File: config.mk
export PLATFORM = asap7
export DESIGN_NAME = charmatrix_engine_flat
export DESIGN_NICKNAME = d
export VERILOG_FILES = /design/src/rtl/charmatrix_pkg.sv /design/src/rtl/charmatrix_if.sv /design/src/rtl/charmatrix_textbuf.sv /design/src/rtl/charmatrix_engine.sv /design/src/flat_wrapper.sv
export SDC_FILE = /design/constraint.sdc
export NUM_CORES = 1
export LEC_CHECK = 0
export ABC_AREA = 0
export BUFFER_PORTS_ARGS = -buffer_cell BUFx2_ASAP7_75t_R
export CORE_MARGIN = 0.5
export CORE_UTILIZATION = 57
export CORNER = TC
export CTS_CLUSTER_DIAMETER = 25
export CTS_CLUSTER_SIZE = 40
export DETAILED_ROUTE_END_ITERATION = 10
export PLACE_DENSITY = 0.79
export SETUP_SLACK_MARGIN = 5.0
export SLEW_MARGIN = 20
export SYNTH_ARGS = -nofsm -noshare
export SYNTH_HDL_FRONTEND = slang
export SYNTH_HIERARCHICAL = 1
export SYNTH_MINIMUM_KEEP_SIZE = 0
export SYNTH_SLANG_ARGS = --single-unit
File: constraint.sdc
# times in ps, capacitances in fF
create_clock -name clk -period 330 [get_ports clk]
set_input_delay 49.5 -clock clk [delete_from_list [all_inputs] [get_ports clk]]
set_output_delay 49.5 -clock clk [all_outputs]
set_load 5 [all_outputs]
File: src/rtl/charmatrix_pkg.sv
// Shared definitions for the character-matrix engine: FSM encoding,
// buffer entry layout, blank character and per-channel colour scaling.
package charmatrix_pkg;

    typedef enum logic [1:0] {
        IDLE  = 2'd0,
        FETCH = 2'd1,
        LOAD  = 2'd2,
        SEND  = 2'd3
    } state_t;

    localparam logic [7:0] BLANK_CHAR = 8'h20;

    typedef struct packed {
        logic [7:0] ch;
        logic [3:0] color;
    } cell_t;

    // One 8-bit channel dimmed by a logical right shift; channels never interact
    function automatic logic [7:0] scale_chan(input logic [7:0] c, input logic [2:0] sh);
        return c >> sh;
    endfunction

endpackage

File: src/rtl/charmatrix_if.sv
// Text-write handshake and pixel stream of the character-matrix engine.
interface charmatrix_if #(
    parameter int COLOR_W = 24
);
    logic               wr_valid;
    logic               wr_ready;
    logic [7:0]         wr_char;
    logic [3:0]         wr_color;
    logic [COLOR_W-1:0] px_data;
    logic               px_valid;
    logic               px_ready;
    logic               px_last;

    // Producer of text / consumer of pixels
    modport master (
        output wr_valid, wr_char, wr_color, px_ready,
        input  wr_ready, px_data, px_valid, px_last
    );

    // The engine itself
    modport slave (
        input  wr_valid, wr_char, wr_color, px_ready,
        output wr_ready, px_data, px_valid, px_last
    );
endinterface

File: src/rtl/charmatrix_textbuf.sv
// Text/colour buffer: wrap or scroll writes, single-cycle clear, one read port.
module charmatrix_textbuf
    import charmatrix_pkg::*;
#(
    parameter int NUM_CHARS = 4,
    parameter int PTR_W     = 2
) (
    input  logic             clk,
    input  logic             rst_n,
    input  logic             i_wr_en,
    input  logic             i_clear,
    input  logic             i_mode,
    input  logic [7:0]       i_char,
    input  logic [3:0]       i_color,
    input  logic [PTR_W-1:0] i_rd_idx,
    output logic [7:0]       o_rd_char,
    output logic [3:0]       o_rd_color
);
    localparam logic [PTR_W-1:0] LAST_IDX = PTR_W'(NUM_CHARS - 1);

    cell_t            r_buf [NUM_CHARS];
    logic [PTR_W-1:0] r_wr_ptr;

    // Buffer update: clear beats a same-cycle write; scroll shifts toward cell 0
    always_ff @(posedge clk or negedge rst_n) begin
        if (!rst_n) begin
            for (int i = 0; i < NUM_CHARS; i++) r_buf[i] <= '{ch: BLANK_CHAR, color: 4'd0};
            r_wr_ptr <= '0;
        end else if (i_clear) begin
            for (int i = 0; i < NUM_CHARS; i++) r_buf[i] <= '{ch: BLANK_CHAR, color: 4'd0};
            r_wr_ptr <= '0;
        end else if (i_wr_en) begin
            if (i_mode) begin
                for (int i = 0; i < NUM_CHARS - 1; i++) r_buf[i] <= r_buf[i+1];
                r_buf[NUM_CHARS-1] <= '{ch: i_char, color: i_color};
            end else begin
                r_buf[r_wr_ptr] <= '{ch: i_char, color: i_color};
                r_wr_ptr        <= (r_wr_ptr == LAST_IDX) ? '0 : r_wr_ptr + PTR_W'(1);
            end
        end
    end

    assign o_rd_char  = r_buf[i_rd_idx].ch;
    assign o_rd_color = r_buf[i_rd_idx].color;

endmodule

File: src/rtl/charmatrix_engine.sv
// Character-matrix engine: walks every cell, looks up glyph and colour ROMs,
// and streams one dimmed pixel per glyph bit to the LED driver.
module charmatrix_engine
    import charmatrix_pkg::*;
#(
    parameter int NUM_CHARS  = 4,
    parameter int GLYPH_BITS = 35,
    parameter int COLOR_W    = 24
) (
    input  logic                  clk,
    input  logic                  rst_n,
    charmatrix_if.slave           bus,
    input  logic                  mode,
    input  logic                  clear,
    input  logic [2:0]            bright,
    input  logic                  refresh_req,
    output logic                  busy,
    output logic [7:0]            glyph_addr,
    input  logic [GLYPH_BITS-1:0] glyph_data,
    output logic [3:0]            color_addr,
    input  logic [COLOR_W-1:0]    color_data
);
    localparam int CELL_W = (NUM_CHARS > 1) ? $clog2(NUM_CHARS) : 1;
    localparam int BIT_W  = (GLYPH_BITS > 1) ? $clog2(GLYPH_BITS) : 1;
    localparam int NCH    = COLOR_W / 8;
    localparam logic [CELL_W-1:0] LAST_CELL = CELL_W'(NUM_CHARS - 1);
    localparam logic [BIT_W-1:0]  LAST_BIT  = BIT_W'(GLYPH_BITS - 1);

    state_t                r_state,     w_state_n;
    logic [CELL_W-1:0]     r_cell,      w_cell_n;
    logic [BIT_W-1:0]      r_bit,       w_bit_n;
    logic [GLYPH_BITS-1:0] r_glyph,     w_glyph_n;
    logic [COLOR_W-1:0]    r_color,     w_color_n;
    logic [COLOR_W-1:0]    r_px_data,   w_px_data_n;
    logic                  r_px_valid,  w_px_valid_n;
    logic                  r_px_last,   w_px_last_n;

    logic                  w_wr_en;
    logic [7:0]            w_rd_char;
    logic [3:0]            w_rd_color;
    logic [COLOR_W-1:0]    w_scaled;

    assign bus.wr_ready = !clear;
    assign w_wr_en      = bus.wr_valid && !clear;

    charmatrix_textbuf #(
        .NUM_CHARS (NUM_CHARS),
        .PTR_W     (CELL_W)
    ) u_textbuf (
        .clk        (clk),
        .rst_n      (rst_n),
        .i_wr_en    (w_wr_en),
        .i_clear    (clear),
        .i_mode     (mode),
        .i_char     (bus.wr_char),
        .i_color    (bus.wr_color),
        .i_rd_idx   (r_cell),
        .o_rd_char  (w_rd_char),
        .o_rd_color (w_rd_color)
    );

    // ROM addresses always follow the current cell; they are only sampled in FETCH
    assign glyph_addr = w_rd_char;
    assign color_addr = w_rd_color;

    // Dim the latched colour with the brightness in force at LOAD time
    for (genvar c = 0; c < NCH; c++) begin : g_chan
        assign w_scaled[c*8 +: 8] = scale_chan(r_color[c*8 +: 8], bright);
    end

    assign busy         = (r_state != IDLE);
    assign bus.px_data  = r_px_data;
    assign bus.px_valid = r_px_valid;
    assign bus.px_last  = r_px_last;

    // State and datapath registers
    always_ff @(posedge clk or negedge rst_n) begin
        if (!rst_n) begin
            r_state    <= IDLE;
            r_cell     <= '0;
            r_bit      <= '0;
            r_glyph    <= '0;
            r_color    <= '0;
            r_px_data  <= '0;
            r_px_valid <= 1'b0;
            r_px_last  <= 1'b0;
        end else begin
            r_state    <= w_state_n;
            r_cell     <= w_cell_n;
            r_bit      <= w_bit_n;
            r_glyph    <= w_glyph_n;
            r_color    <= w_color_n;
            r_px_data  <= w_px_data_n;
            r_px_valid <= w_px_valid_n;
            r_px_last  <= w_px_last_n;
        end
    end

    // Next state: fetch a cell once, then LOAD/SEND each of its glyph bits
    always_comb begin
        w_state_n    = r_state;
        w_cell_n     = r_cell;
        w_bit_n      = r_bit;
        w_glyph_n    = r_glyph;
        w_color_n    = r_color;
        w_px_data_n  = r_px_data;
        w_px_valid_n = r_px_valid;
        w_px_last_n  = r_px_last;
        case (r_state)
            IDLE: begin
                if (refresh_req) begin
                    w_state_n = FETCH;
                    w_cell_n  = '0;
                    w_bit_n   = '0;
                end
            end
            FETCH: begin
                w_glyph_n = glyph_data;
                w_color_n = color_data;
                w_state_n = LOAD;
            end
            LOAD: begin
                w_px_data_n  = r_glyph[r_bit] ? w_scaled : '0;
                w_px_valid_n = 1'b1;
                w_px_last_n  = (r_cell == LAST_CELL) && (r_bit == LAST_BIT);
                w_state_n    = SEND;
            end
            SEND: begin
                if (bus.px_ready) begin
                    w_px_valid_n = 1'b0;
                    w_px_last_n  = 1'b0;
                    if (r_bit != LAST_BIT) begin
                        w_bit_n   = r_bit + BIT_W'(1);
                        w_state_n = LOAD;
                    end else if (r_cell == LAST_CELL) begin
                        w_state_n = IDLE;
                    end else begin
                        w_cell_n  = r_cell + CELL_W'(1);
                        w_bit_n   = '0;
                        w_state_n = FETCH;
                    end
                end
            end
            default: w_state_n = IDLE;
        endcase
    end

endmodule

File: src/flat_wrapper.sv
// flat-port wrapper written by rule: the top's interface ports become plain ports
module charmatrix_engine_flat import charmatrix_pkg::*;
#(
    parameter int NUM_CHARS  = 4,
    parameter int GLYPH_BITS = 35,
    parameter int COLOR_W    = 24
)
  (clk, rst_n, mode, clear, bright, refresh_req, busy, glyph_addr, glyph_data, color_addr, color_data, bus_wr_valid, bus_wr_char, bus_wr_color, bus_px_ready, bus_wr_ready, bus_px_data, bus_px_valid, bus_px_last);
  charmatrix_if #(.COLOR_W(COLOR_W)) bus_i ();
  input  logic clk;
  input  logic rst_n;
  input  logic mode;
  input  logic clear;
  input  logic [2:0] bright;
  input  logic refresh_req;
  output logic busy;
  output logic [7:0] glyph_addr;
  input  logic [GLYPH_BITS-1:0] glyph_data;
  output logic [3:0] color_addr;
  input  logic [COLOR_W-1:0] color_data;
  input wire logic [$bits(bus_i.wr_valid)-1:0] bus_wr_valid;
  input wire logic [$bits(bus_i.wr_char)-1:0] bus_wr_char;
  input wire logic [$bits(bus_i.wr_color)-1:0] bus_wr_color;
  input wire logic [$bits(bus_i.px_ready)-1:0] bus_px_ready;
  output wire logic [$bits(bus_i.wr_ready)-1:0] bus_wr_ready;
  output wire logic [$bits(bus_i.px_data)-1:0] bus_px_data;
  output wire logic [$bits(bus_i.px_valid)-1:0] bus_px_valid;
  output wire logic [$bits(bus_i.px_last)-1:0] bus_px_last;
  assign bus_i.wr_valid = bus_wr_valid;
  assign bus_i.wr_char = bus_wr_char;
  assign bus_i.wr_color = bus_wr_color;
  assign bus_i.px_ready = bus_px_ready;
  assign bus_wr_ready = bus_i.wr_ready;
  assign bus_px_data = bus_i.px_data;
  assign bus_px_valid = bus_i.px_valid;
  assign bus_px_last = bus_i.px_last;
  charmatrix_engine #(.NUM_CHARS(NUM_CHARS), .GLYPH_BITS(GLYPH_BITS), .COLOR_W(COLOR_W)) u_core (.clk(clk), .rst_n(rst_n), .bus(bus_i), .mode(mode), .clear(clear), .bright(bright), .refresh_req(refresh_req), .busy(busy), .glyph_addr(glyph_addr), .glyph_data(glyph_data), .color_addr(color_addr), .color_data(color_data));
endmodule
==> flow_metrics.py, run 1 <==
metrics = {
    "run_status": {
        "status": "complete, but fails checks",
        "violations": "negative setup slack",
    },
    "final_layout": {
        "post-route-util_pct": 70.08,
        "multi_input_area_um2": 55.83,
        "nets": 1302,
        "layout.cells.non_filler": 1339,
        "n_antenna_cell": 0,
        "fillers": 1108,
        "drive_gt1_share_pct": 35.91,
        "area_growth_pct": 21.63,
        "final_area_um2": 149.0,
        "seq_area_um2": 54.97,
    },
    "clock_tree": {
        "htreeDepth": 4,
        "clock_latency_ps": 84,
        "cts_tree": "built",
        "cts_num_sinks": 145,
        "root_buffer": "BUFx4",
        "clk_pin_slew_ps": 16,
        "clockBufferDepth": 2,
        "cts_made_buffers": 17,
    },
    "power": {
        "switching_share_pct": 34.76,
        "clockPowerShare_pct": 31.3,
        "p_leak_nw": 110.2,
        "p_seq_share_pct": 33.0,
        "power_frac_comb_pct": 35.7,
        "switchingPower_uw": 548.3,
        "ir_drop_uv": 4896,
        "power_density_nw_per_um2": 10590,
        "p_int_mw": 1.029,
        "total_power_mw": 1.578,
    },
    "placement": {
        "hpwlAfterDp_um": 1796,
        "place_inst": 1228,
        "post-place-ws_ps": 8.604,
        "port_buffers": 120,
        "globalplace.congestion": 0.6030,
        "place_area_um2": 137.4,
    },
    "synth": {
        "yosys.area_share.xor_xnor_pct": 0.2619,
        "synth_top_area_share_pct": 44.88,
        "yosysMostFrequentCell": "DFFASRHQNx1",
        "avgSynthCellArea_um2": 0.1356,
        "synth_common_cells": "DFFASRHQNx1 (145), AO21x1 (130), INVx1 (121)",
        "ys_async_sr_fraction_pct": 100.0,
        "synth_ff_type": "DFFASRHQNx1",
        "ys_seq_elements": 145,
        "synth_largest_area_cell": "DFFASRHQNx1",
        "synth_compound_area_share_pct": 29.53,
        "yosys.area_share.simple_pct": 15.68,
        "yosysWarnings": 34,
        "synth_comb_area_leader": "compound AO/OA/AOI/OAI gates",
        "synth_cells": 903,
        "synthTopCellsByArea": "DFFASRHQNx1 (45%), AO21x1 (9.3%), OA211x2 (5.5%)",
        "synthDistinctLibCells": 37,
        "synthAdderAreaFrac_pct": 0,
        "seq_area_frac_synth_pct": 44.88,
        "synthesis.area_um2": 122.5,
    },
    "timing": {
        "maxSlewHeadroom_pct": 60.40,
        "setup_viol": 12,
        "hold_violations": 0,
        "max_freq_ghz": 2.850,
        "post-route-period-util_pct": 106.3,
        "tightest_slew_ps": 126.7,
        "fin_skew_ps": 5.743,
        "rsz0062_at_grt": "yes",
        "setup_tns_ps": -221.0,
        "layout_setup_ws_ps": -20.88,
        "finalCriticalPeriod_ps": 350.9,
        "hold_ws_ps": 3.431,
        "slew_violations": 0,
    },
    "grt": {
        "grt_use_total_pct": 13.26,
        "m3_usage_pct": 27.69,
        "grt_util_m2_pct": 31.43,
        "grt_busiest_layer": "M2",
        "grt_pass1_wl_um": 4210,
        "m4_usage_pct": 3.174,
        "grt_pass1_vias": 8587,
        "overflow": 0,
        "grt_max_degree": 57,
    },
    "detailed_routing": {
        "antenna_left": 0,
        "wl_um": 2676,
        "drt_first_pass_iters": 4,
        "vias_per_cell": 7.323,
        "post_drt_wl_per_cell_um": 1.999,
        "first_iter_violations": 353,
        "drcViolationCount": 0,
        "vias": 9805,
    },
    "floorplan": {
        "initial_core_util_pct": 57.62,
        "design.die.area_um2": 245.2,
        "core-area_um2": 212.6,
        "die_h_um": 15.66,
        "ios": 121,
        "rows": 54,
        "die_w_um": 15.66,
    },
    "critical_path": {
        "worst-path-max-fanout": 21,
        "cp.arrival_ps": 301,
        "crit_type": "reg -> out",
        "end_kind": "output pin",
        "cp_data_required_time_ps": 281,
        "crit_path_start_kind": "flop",
    },
    "flow_run": {
        "maxCapViolCount": 0,
    },
    "worst_hold_path": {
        "min_path_type": "in -> reg",
    },
}
[cell type report]
class	count	area share [%]
inverter	125	3.807
sequential	145	36.90
timing repair buffer	227	12.07
tap	108	2.114
clock inverter	2	0.1077
clock buffer	27	3.279
tie	145	4.257
multi-input combinational	560	37.47
[timing repair]
| action | CTS | global route |
|---|---|---|
| resized for setup | 15 | 2 |
| setup buffers | 2 | 0 |
| hold buffers | 68 | 11 |
| hold endpoints to repair | 100 | 11 |
| gates cloned | 1 | 0 |
| pin swaps | 1 | 0 |
| setup endpoints to repair | 14 | 13 |
[per-layer routing]
layer	vias to the layer above	wire length (um)
M7	-	0
M6	0	0
M5	0	56
M4	96	323
M3	810	1398
M2	5285	898
M1	3614	-
[final timing paths]
path | startpoint | endpoint | slack [ps] | cells after the start
min in group asynchronous | rst_n | u_core/r_cell[0]$_DFFE_PN0P_ | 15 | 3
setup / recovery | u_core/r_cell[1]$_DFFE_PN0P_ | glyph_addr[2] | -21 | 6
hold reg to reg | u_core/bus.px_data[6]$_DFFE_PN0P_ | u_core/bus.px_data[6]$_DFFE_PN0P_ | 68 | 2
setup reg to reg | u_core/r_bit[0]$_DFFE_PN0P_ | u_core/bus.px_data[22]$_DFFE_PN0P_ | 7 | 7
max in group asynchronous | rst_n | u_core/r_bit[4]$_DFFE_PN0P_ | 219 | 4
hold / removal | glyph_data[0] | u_core/r_glyph[0]$_DFFE_PN0P_ | 3 | 3
[power groups by stage]
| stage | registers, mW | clock network, mW | logic (mW) |
|---|---|---|---|
| global route | 0.525 | 0.511 | 0.584 |
| detailed placement | 0.529 | 0 | 0.524 |
| finish | 0.521 | 0.494 | 0.563 |
| global placement | 0.528 | 0 | 0.520 |
| floorplan | 0.520 | 0 | 0.437 |
| CTS | 0.521 | 0.495 | 0.556 |
[cell families after synthesis]
kind of cell           after synthesis
AO/OA/AOI/OAI                      342
AND/OR/NAND/NOR                    215
buffers and inverters              197
flip-flops                         145
XOR/XNOR                             2
other                                2
[state kept, by name, indices dropped and copies added, names as in the netlist, 2 cells and up]
signal	count
u_core/r_glyph	35
u_core/u_textbuf/r_buf	48
u_core/r_cell	2
u_core/r_state	2
u_core/u_textbuf/r_wr_ptr	2
u_core/r_color	24
u_core/r_bit	6
u_core/bus.px_data	24
[layout by cell type, fill, tap and decap left out, types with 3 or more instances in the layout]
cell type	count
AND2x2	24
AND3x1	40
AND4x1	3
AO21x1	130
AO21x2	28
AO22x1	8
AO22x2	21
AO32x1	46
AOI21x1	3
BUFx10	23
BUFx2	192
BUFx3	28
BUFx6f	6
DFFASRHQNx1	145
INVx1	119
INVx4	3
NAND2x1	58
NOR2x1	63
OA211x2	58
OA21x2	28
OAI21x1	15
OR2x2	10
OR3x1	8
OR4x2	3
TIEHIx1	145
[worst max-delay path: stages, from the launching register on]
cell and delay (ps):
DFFASRHQNx1 68, INVx3 24, BUFx12f 27, NAND2x1 11, OA211x2 35, AO21x1 24
BUFx3 24
No activity file was read; power rests on OpenSTA's default activity.
==> run 2: changes to the inputs <==
--- a/config.mk
+++ b/config.mk
@@ -7,13 +7,14 @@
 export LEC_CHECK = 0
 export ABC_AREA = 0
 export BUFFER_PORTS_ARGS = -buffer_cell BUFx2_ASAP7_75t_R
+export CORE_ASPECT_RATIO = 1.25
 export CORE_MARGIN = 0.5
-export CORE_UTILIZATION = 57
+export CORE_UTILIZATION = 49
 export CORNER = TC
 export CTS_CLUSTER_DIAMETER = 25
 export CTS_CLUSTER_SIZE = 40
 export DETAILED_ROUTE_END_ITERATION = 10
-export PLACE_DENSITY = 0.79
+export PLACE_DENSITY = 0.7
 export SETUP_SLACK_MARGIN = 5.0
 export SLEW_MARGIN = 20
 export SYNTH_ARGS = -nofsm -noshare
==> run 2 against run 1 <==
  * The run still ends with negative setup slack unresolved
  * Register-to-register slack got worse by 2 ps
  * Via count is 0.38% lower
  * Sequential power is essentially flat
  * Wire length up 1.8%
  * Clock skew rose by 2.0 ps
  * Largest cell class unchanged
  * Largest power group unchanged
==> flow_metrics.py, run 2 (same netlist as run 1, synthesis figures left out) <==
metrics = {
    "final_layout": {
        "reg_top3": "u_core/u_textbuf/r_buf: 48 flops, u_core/r_glyph: 35 flops",
        "drive_gt1_share_pct": 38.39,
        "layout.cells.non_filler": 1401,
        "area_growth_pct": 25.62,
        "final_cell_mix": "BUFx2 (211), DFFASRHQNx1 (145), TIEHIx1 (145)",
        "post-route-util_pct": 62.20,
        "final_area_um2": 153.9,
        "nets": 1339,
        "regMostFlops": "u_core/u_textbuf/r_buf",
        "largest_reg_flops": 48,
        "n_antenna_cell": 0,
        "layout.cells.most_common": "BUFx2",
    },
    "timing": {
        "finalCriticalPeriod_ps": 356.4,
        "slew_violations": 0,
        "post-route-period-util_pct": 108.0,
        "setup_viol": 12,
        "max_freq_ghz": 2.806,
        "layout_setup_ws_ps": -26.36,
        "tightest_slew_ps": 115.3,
        "maxSlewHeadroom_pct": 63.97,
        "setup_tns_ps": -252.5,
        "fin_skew_ps": 7.728,
        "hold_violations": 0,
        "rsz0062_at_grt": "yes",
    },
    "power": {
        "p_leak_nw": 115.0,
        "power_density_nw_per_um2": 10570,
        "ir_drop_uv": 4218,
    },
    "grt": {
        "grt_pass1_vias": 8768,
        "grt_pass1_wl_um": 4224,
        "overflow": 0,
        "grt_max_degree": 42,
        "grt_use_total_pct": 11.67,
    },
    "floorplan": {
        "design.die.area_um2": 282.8,
        "initial_core_util_pct": 49.52,
        "core-area_um2": 247.4,
        "die_w_um": 15.14,
        "ios": 121,
        "rows": 65,
        "die_h_um": 18.68,
    },
    "placement": {
        "hpwlAfterDp_um": 1770,
        "place_area_um2": 138.5,
        "globalplace.congestion": 0.5577,
        "port_buffers": 120,
        "place_inst": 1255,
    },
    "critical_path": {
        "crit_type": "reg -> out",
        "cp_data_required_time_ps": 281,
        "reg2reg_depth": 7,
        "end_kind": "output pin",
        "cp.arrival_ps": 307,
        "worst-path-max-fanout": 20,
        "crit_path_start_kind": "flop",
    },
    "detailed_routing": {
        "first_iter_violations": 284,
        "wl_m4_um": 267,
        "vias_per_cell": 6.972,
        "wl_m3_um": 1415,
        "drcViolationCount": 0,
        "antenna_left": 0,
        "wl_um": 2724,
        "wl_m2_um": 973,
        "vias": 9768,
        "post_drt_wl_per_cell_um": 1.944,
        "drt_first_pass_iters": 4,
    },
    "clock_tree": {
        "cts_num_sinks": 145,
        "htreeDepth": 4,
        "clk_pin_slew_ps": 17,
        "clock_latency_ps": 86,
        "clockBufferDepth": 2,
        "root_buffer": "BUFx4",
        "cts_tree": "built",
        "cts_made_buffers": 17,
    },
    "run_status": {
        "status": "complete, but fails checks",
        "violations": "negative setup slack",
    },
    "worst_hold_path": {
        "whs_path_depth": 3,
        "min_path_type": "in -> reg",
    },
    "flow_run": {
        "maxCapViolCount": 0,
    },
}
[run 2: layout make-up]
| class | count | area (um2) |
|---|---|---|
| Tie cell | 145 | 6.342 |
| Sequential cell | 145 | 54.97 |
| Clock buffer | 24 | 4.578 |
| Timing Repair Buffer | 262 | 20.98 |
| Inverter | 125 | 5.672 |
| Fill cell | 1342 | 93.49 |
| Clock inverter | 8 | 1.181 |
| Multi-Input combinational cell | 562 | 56.35 |
| Tap cell | 130 | 3.791 |
[run 2: path summary, 6_finish.rpt]
kind	slack, ps	end	start
worst min-delay path	6	u_core/u_textbuf/r_buf[11]$_DFFE_PN0P_	bus_wr_char[7]
worst max register to register	6	u_core/bus.px_data[22]$_DFFE_PN0P_	u_core/r_bit[0]$_DFFE_PN0P_
worst max-delay path	-26	glyph_addr[1]	u_core/r_cell[1]$_DFFE_PN0P_
worst min register to register	68	u_core/bus.px_data[12]$_DFFE_PN0P_	u_core/bus.px_data[12]$_DFFE_PN0P_
max in group asynchronous	246	u_core/u_textbuf/r_buf[45]$_DFFE_PN1P_	rst_n
min in group asynchronous	9	u_core/u_textbuf/r_buf[12]$_DFFE_PN0P_	rst_n
[run 2: through the flow]
stage / hold WS, ps / setup slack (ps) / total power, mW
after detailed placement: 64.50 / 2.348 / 1.054
after floorplan: 22.83 / 23.05 / 0.9575
final: 5.623 / -26.36 / 1.626
after global routing: 0.3182 / -37.21 / 1.674
after global placement: 64.96 / 5.023 / 1.050
after CTS: 0.4061 / -24.19 / 1.611
[run 2: power by group]
part           internal (mW)  leakage [nW]  switching [mW]
clock                  0.296          7.66           0.216
combinational          0.272          84.4           0.320
sequential             0.475          22.9          0.0465
total                   1.04           115           0.583
[run 2: repair_timing]
| action | 4_1_cts | 5_1_grt |
|---|---|---|
| hold buffers | 100 | 3 |
| endpoints found under the setup margin | 36 | 36 |
| gates resized for setup | 16 | 14 |
| setup buffers | 2 | 3 |
| hold endpoints to repair | 93 | 3 |
| pin swaps | 2 | 2 |
| gates cloned | 3 | 3 |
[run 2: critical path: stages (launching register included)]
cell	delay (ps)
DFFASRHQNx1	68
INVx3	22
BUFx8	37
OA211x2	36
AO21x1	26
BUFx3	25
[run 2: per-layer routing]
| metal | GRT usage, % | vias to the layer above | share of wire [%] |
|---|---|---|---|
| M1 | - | 3699 | - |
| M2 | 27.48 | 5324 | 36 |
| M3 | 24.41 | 654 | 52 |
| M4 | 2.431 | 91 | 9.8 |
| M5 | 2.614 | 0 | 2.5 |
| M6 | 0 | 0 | 0 |
| M7 | 0 | - | 0 |
==> run 3: changes to the inputs <==
--- a/config.mk
+++ b/config.mk
@@ -8,7 +8,6 @@
 export ABC_AREA = 0
 export BUFFER_PORTS_ARGS = -buffer_cell BUFx2_ASAP7_75t_R
 export CORE_ASPECT_RATIO = 1.25
-export CORE_MARGIN = 0.5
 export CORE_UTILIZATION = 49
 export CORNER = TC
 export CTS_CLUSTER_DIAMETER = 25
==> run 3 against run 2 <==
  * The flow still finishes with violations (negative setup slack)
  * Global-route usage shrank 1.3 points
  * Non-clock buffer count shrank 5
  * First-iteration DRC count grew 7.4%
  * Clock skew shrank 2.5 ps
  * Register-to-register slack gained 5 ps
  * Via count shrank 1.4%
  * Sequential power is essentially flat
  * Critical path type unchanged
==> flow_metrics.py, run 3 (same netlist as run 1, synthesis figures left out) <==
metrics = {
    "grt": {
        "grt_pass1_vias": 8705,
        "grt_use_total_pct": 10.42,
        "overflow": 0,
        "grt_max_degree": 63,
        "grt_pass1_wl_um": 4279,
    },
    "final_layout": {
        "final_cell_mix": "BUFx2 (212), DFFASRHQNx1 (145), TIEHIx1 (145)",
        "layout.cells.most_common": "BUFx2",
        "nets": 1333,
        "n_antenna_cell": 0,
        "final_area_um2": 152.2,
        "drive_gt1_share_pct": 37.50,
        "post-route-util_pct": 61.53,
        "largest_reg_flops": 48,
        "layout.cells.non_filler": 1394,
        "regMostFlops": "u_core/u_textbuf/r_buf",
        "area_growth_pct": 24.25,
        "reg_top3": "u_core/u_textbuf/r_buf: 48 flops, u_core/r_glyph: 35 flops",
    },
    "timing": {
        "slew_violations": 0,
        "fin_skew_ps": 5.273,
        "layout_setup_ws_ps": -21.49,
        "finalCriticalPeriod_ps": 351.5,
        "tightest_slew_ps": 119.9,
        "setup_viol": 12,
        "hold_violations": 0,
        "max_freq_ghz": 2.845,
        "post-route-period-util_pct": 106.5,
        "setup_tns_ps": -208.5,
        "hold_ws_ps": 2.927,
        "maxSlewHeadroom_pct": 62.53,
        "rsz0062_at_grt": "yes",
    },
    "placement": {
        "hpwlAfterDp_um": 1839,
        "port_buffers": 120,
        "post-place-ws_ps": 4.303,
        "place_area_um2": 138.3,
        "place_inst": 1253,
        "globalplace.congestion": 0.5670,
    },
    "critical_path": {
        "ff2ff_setup_slack_ps": 10,
        "crit_type": "reg -> out",
        "worst-path-max-fanout": 28,
        "r2r_end": "u_core/bus.px_data[13]$_DFFE_PN0P_",
        "cp.arrival_ps": 302,
        "reg2reg_depth": 7,
        "r2r-start": "u_core/r_bit[0]$_DFFE_PN0P_",
        "cp_data_required_time_ps": 281,
        "end_kind": "output pin",
        "crit_path_start_kind": "flop",
    },
    "power": {
        "total_power_mw": 1.588,
        "power_density_nw_per_um2": 10440,
        "ir_drop_uv": 3894,
        "p_leak_nw": 113.3,
    },
    "clock_tree": {
        "clockBufferDepth": 2,
        "htreeDepth": 4,
        "root_buffer": "BUFx4",
        "clk_pin_slew_ps": 14,
        "clock_latency_ps": 85,
        "cts_num_sinks": 145,
        "cts_tree": "built",
        "cts_made_buffers": 17,
    },
    "flow_run": {
        "maxCapViolCount": 0,
    },
    "floorplan": {
        "design.die.area_um2": 317.6,
        "ios": 121,
        "die_h_um": 19.68,
        "rows": 65,
        "initial_core_util_pct": 49.52,
        "core-area_um2": 247.4,
        "die_w_um": 16.14,
    },
    "worst_hold_path": {
        "hold_start": "glyph_data[3]",
        "whs_path_depth": 3,
        "min_path_type": "in -> reg",
        "hold_end": "u_core/r_glyph[3]$_DFFE_PN0P_",
    },
    "detailed_routing": {
        "post_drt_wl_per_cell_um": 1.953,
        "wl_um": 2723,
        "drcViolationCount": 0,
        "first_iter_violations": 305,
        "vias_per_cell": 6.907,
        "antenna_left": 0,
        "drt_first_pass_iters": 5,
        "vias": 9629,
    },
    "run_status": {
        "status": "complete, but fails checks",
        "violations": "negative setup slack",
    },
}
==> run 3: cell count changes in the layout (fill, tap and decap cells not counted), sizes merged <==
cell     delta
AO32        -1
BUF         -4
CKINVDC     -2
==> run 3: what timing repair did <==
item,CTS,global route
setup buffers,3,3
gates cloned,1,1
pin swaps,1,1
hold buffers,95,7
setup endpoints to repair,37,32
endpoints found under the hold margin,102,7
gates resized for setup,13,7
==> run 3: how the worst max path moves through the flow <==
stage | startpoint | end | slack [ps]
floorplan | u_core/r_bit[0]$_DFFE_PN0P_ | u_core/bus.px_data[11]$_DFFE_PN0P_ | 23
global placement | u_core/r_bit[0]$_DFFE_PN0P_ | u_core/bus.px_data[22]$_DFFE_PN0P_ | 9
detailed placement | u_core/r_bit[0]$_DFFE_PN0P_ | u_core/bus.px_data[22]$_DFFE_PN0P_ | 4
CTS | u_core/r_cell[1]$_DFFE_PN0P_ | color_addr[1] | -23
global route | u_core/r_cell[1]$_DFFE_PN0P_ | glyph_addr[3] | -32
finish | u_core/r_cell[1]$_DFFE_PN0P_ | glyph_addr[4] | -21
==> run 3: where the power goes <==
| group | switching (mW) | internal (mW) |
|---|---|---|
| sequential | 0.0449 | 0.475 |
| combinational | 0.314 | 0.260 |
| clock | 0.205 | 0.289 |
| total | 0.564 | 1.02 |
==> run 3: layout make-up <==
cell class	instances	area (um2)
clock buffers	25	4.578
clock inverters	6	0.5249
fillers	1378	95.16
inverters	125	5.657
multi-input cells	561	55.94
flip-flops and latches	145	54.97
well taps	130	3.791
tie cells	145	6.342
repair buffers	257	20.38
==> run 3: metal layers <==
metal  vias to the layer above  GRT usage (%)  wire length [um]
M3                         641          20.97              1360
M7                           -              0                 0
M5                           0          3.035               104
M4                         104          2.524               282
M1                        3682              -                 -
M2                        5202          24.44               976
M6                           0              0                 0
==> run 3: critical path: stages, from the launching register on <==
cell	delay (ps)
DFFASRHQNx1	65
INVx2	23
BUFx12f	27
NAND2x1	11
OA211x2	35
AO21x1	25
BUFx3	25
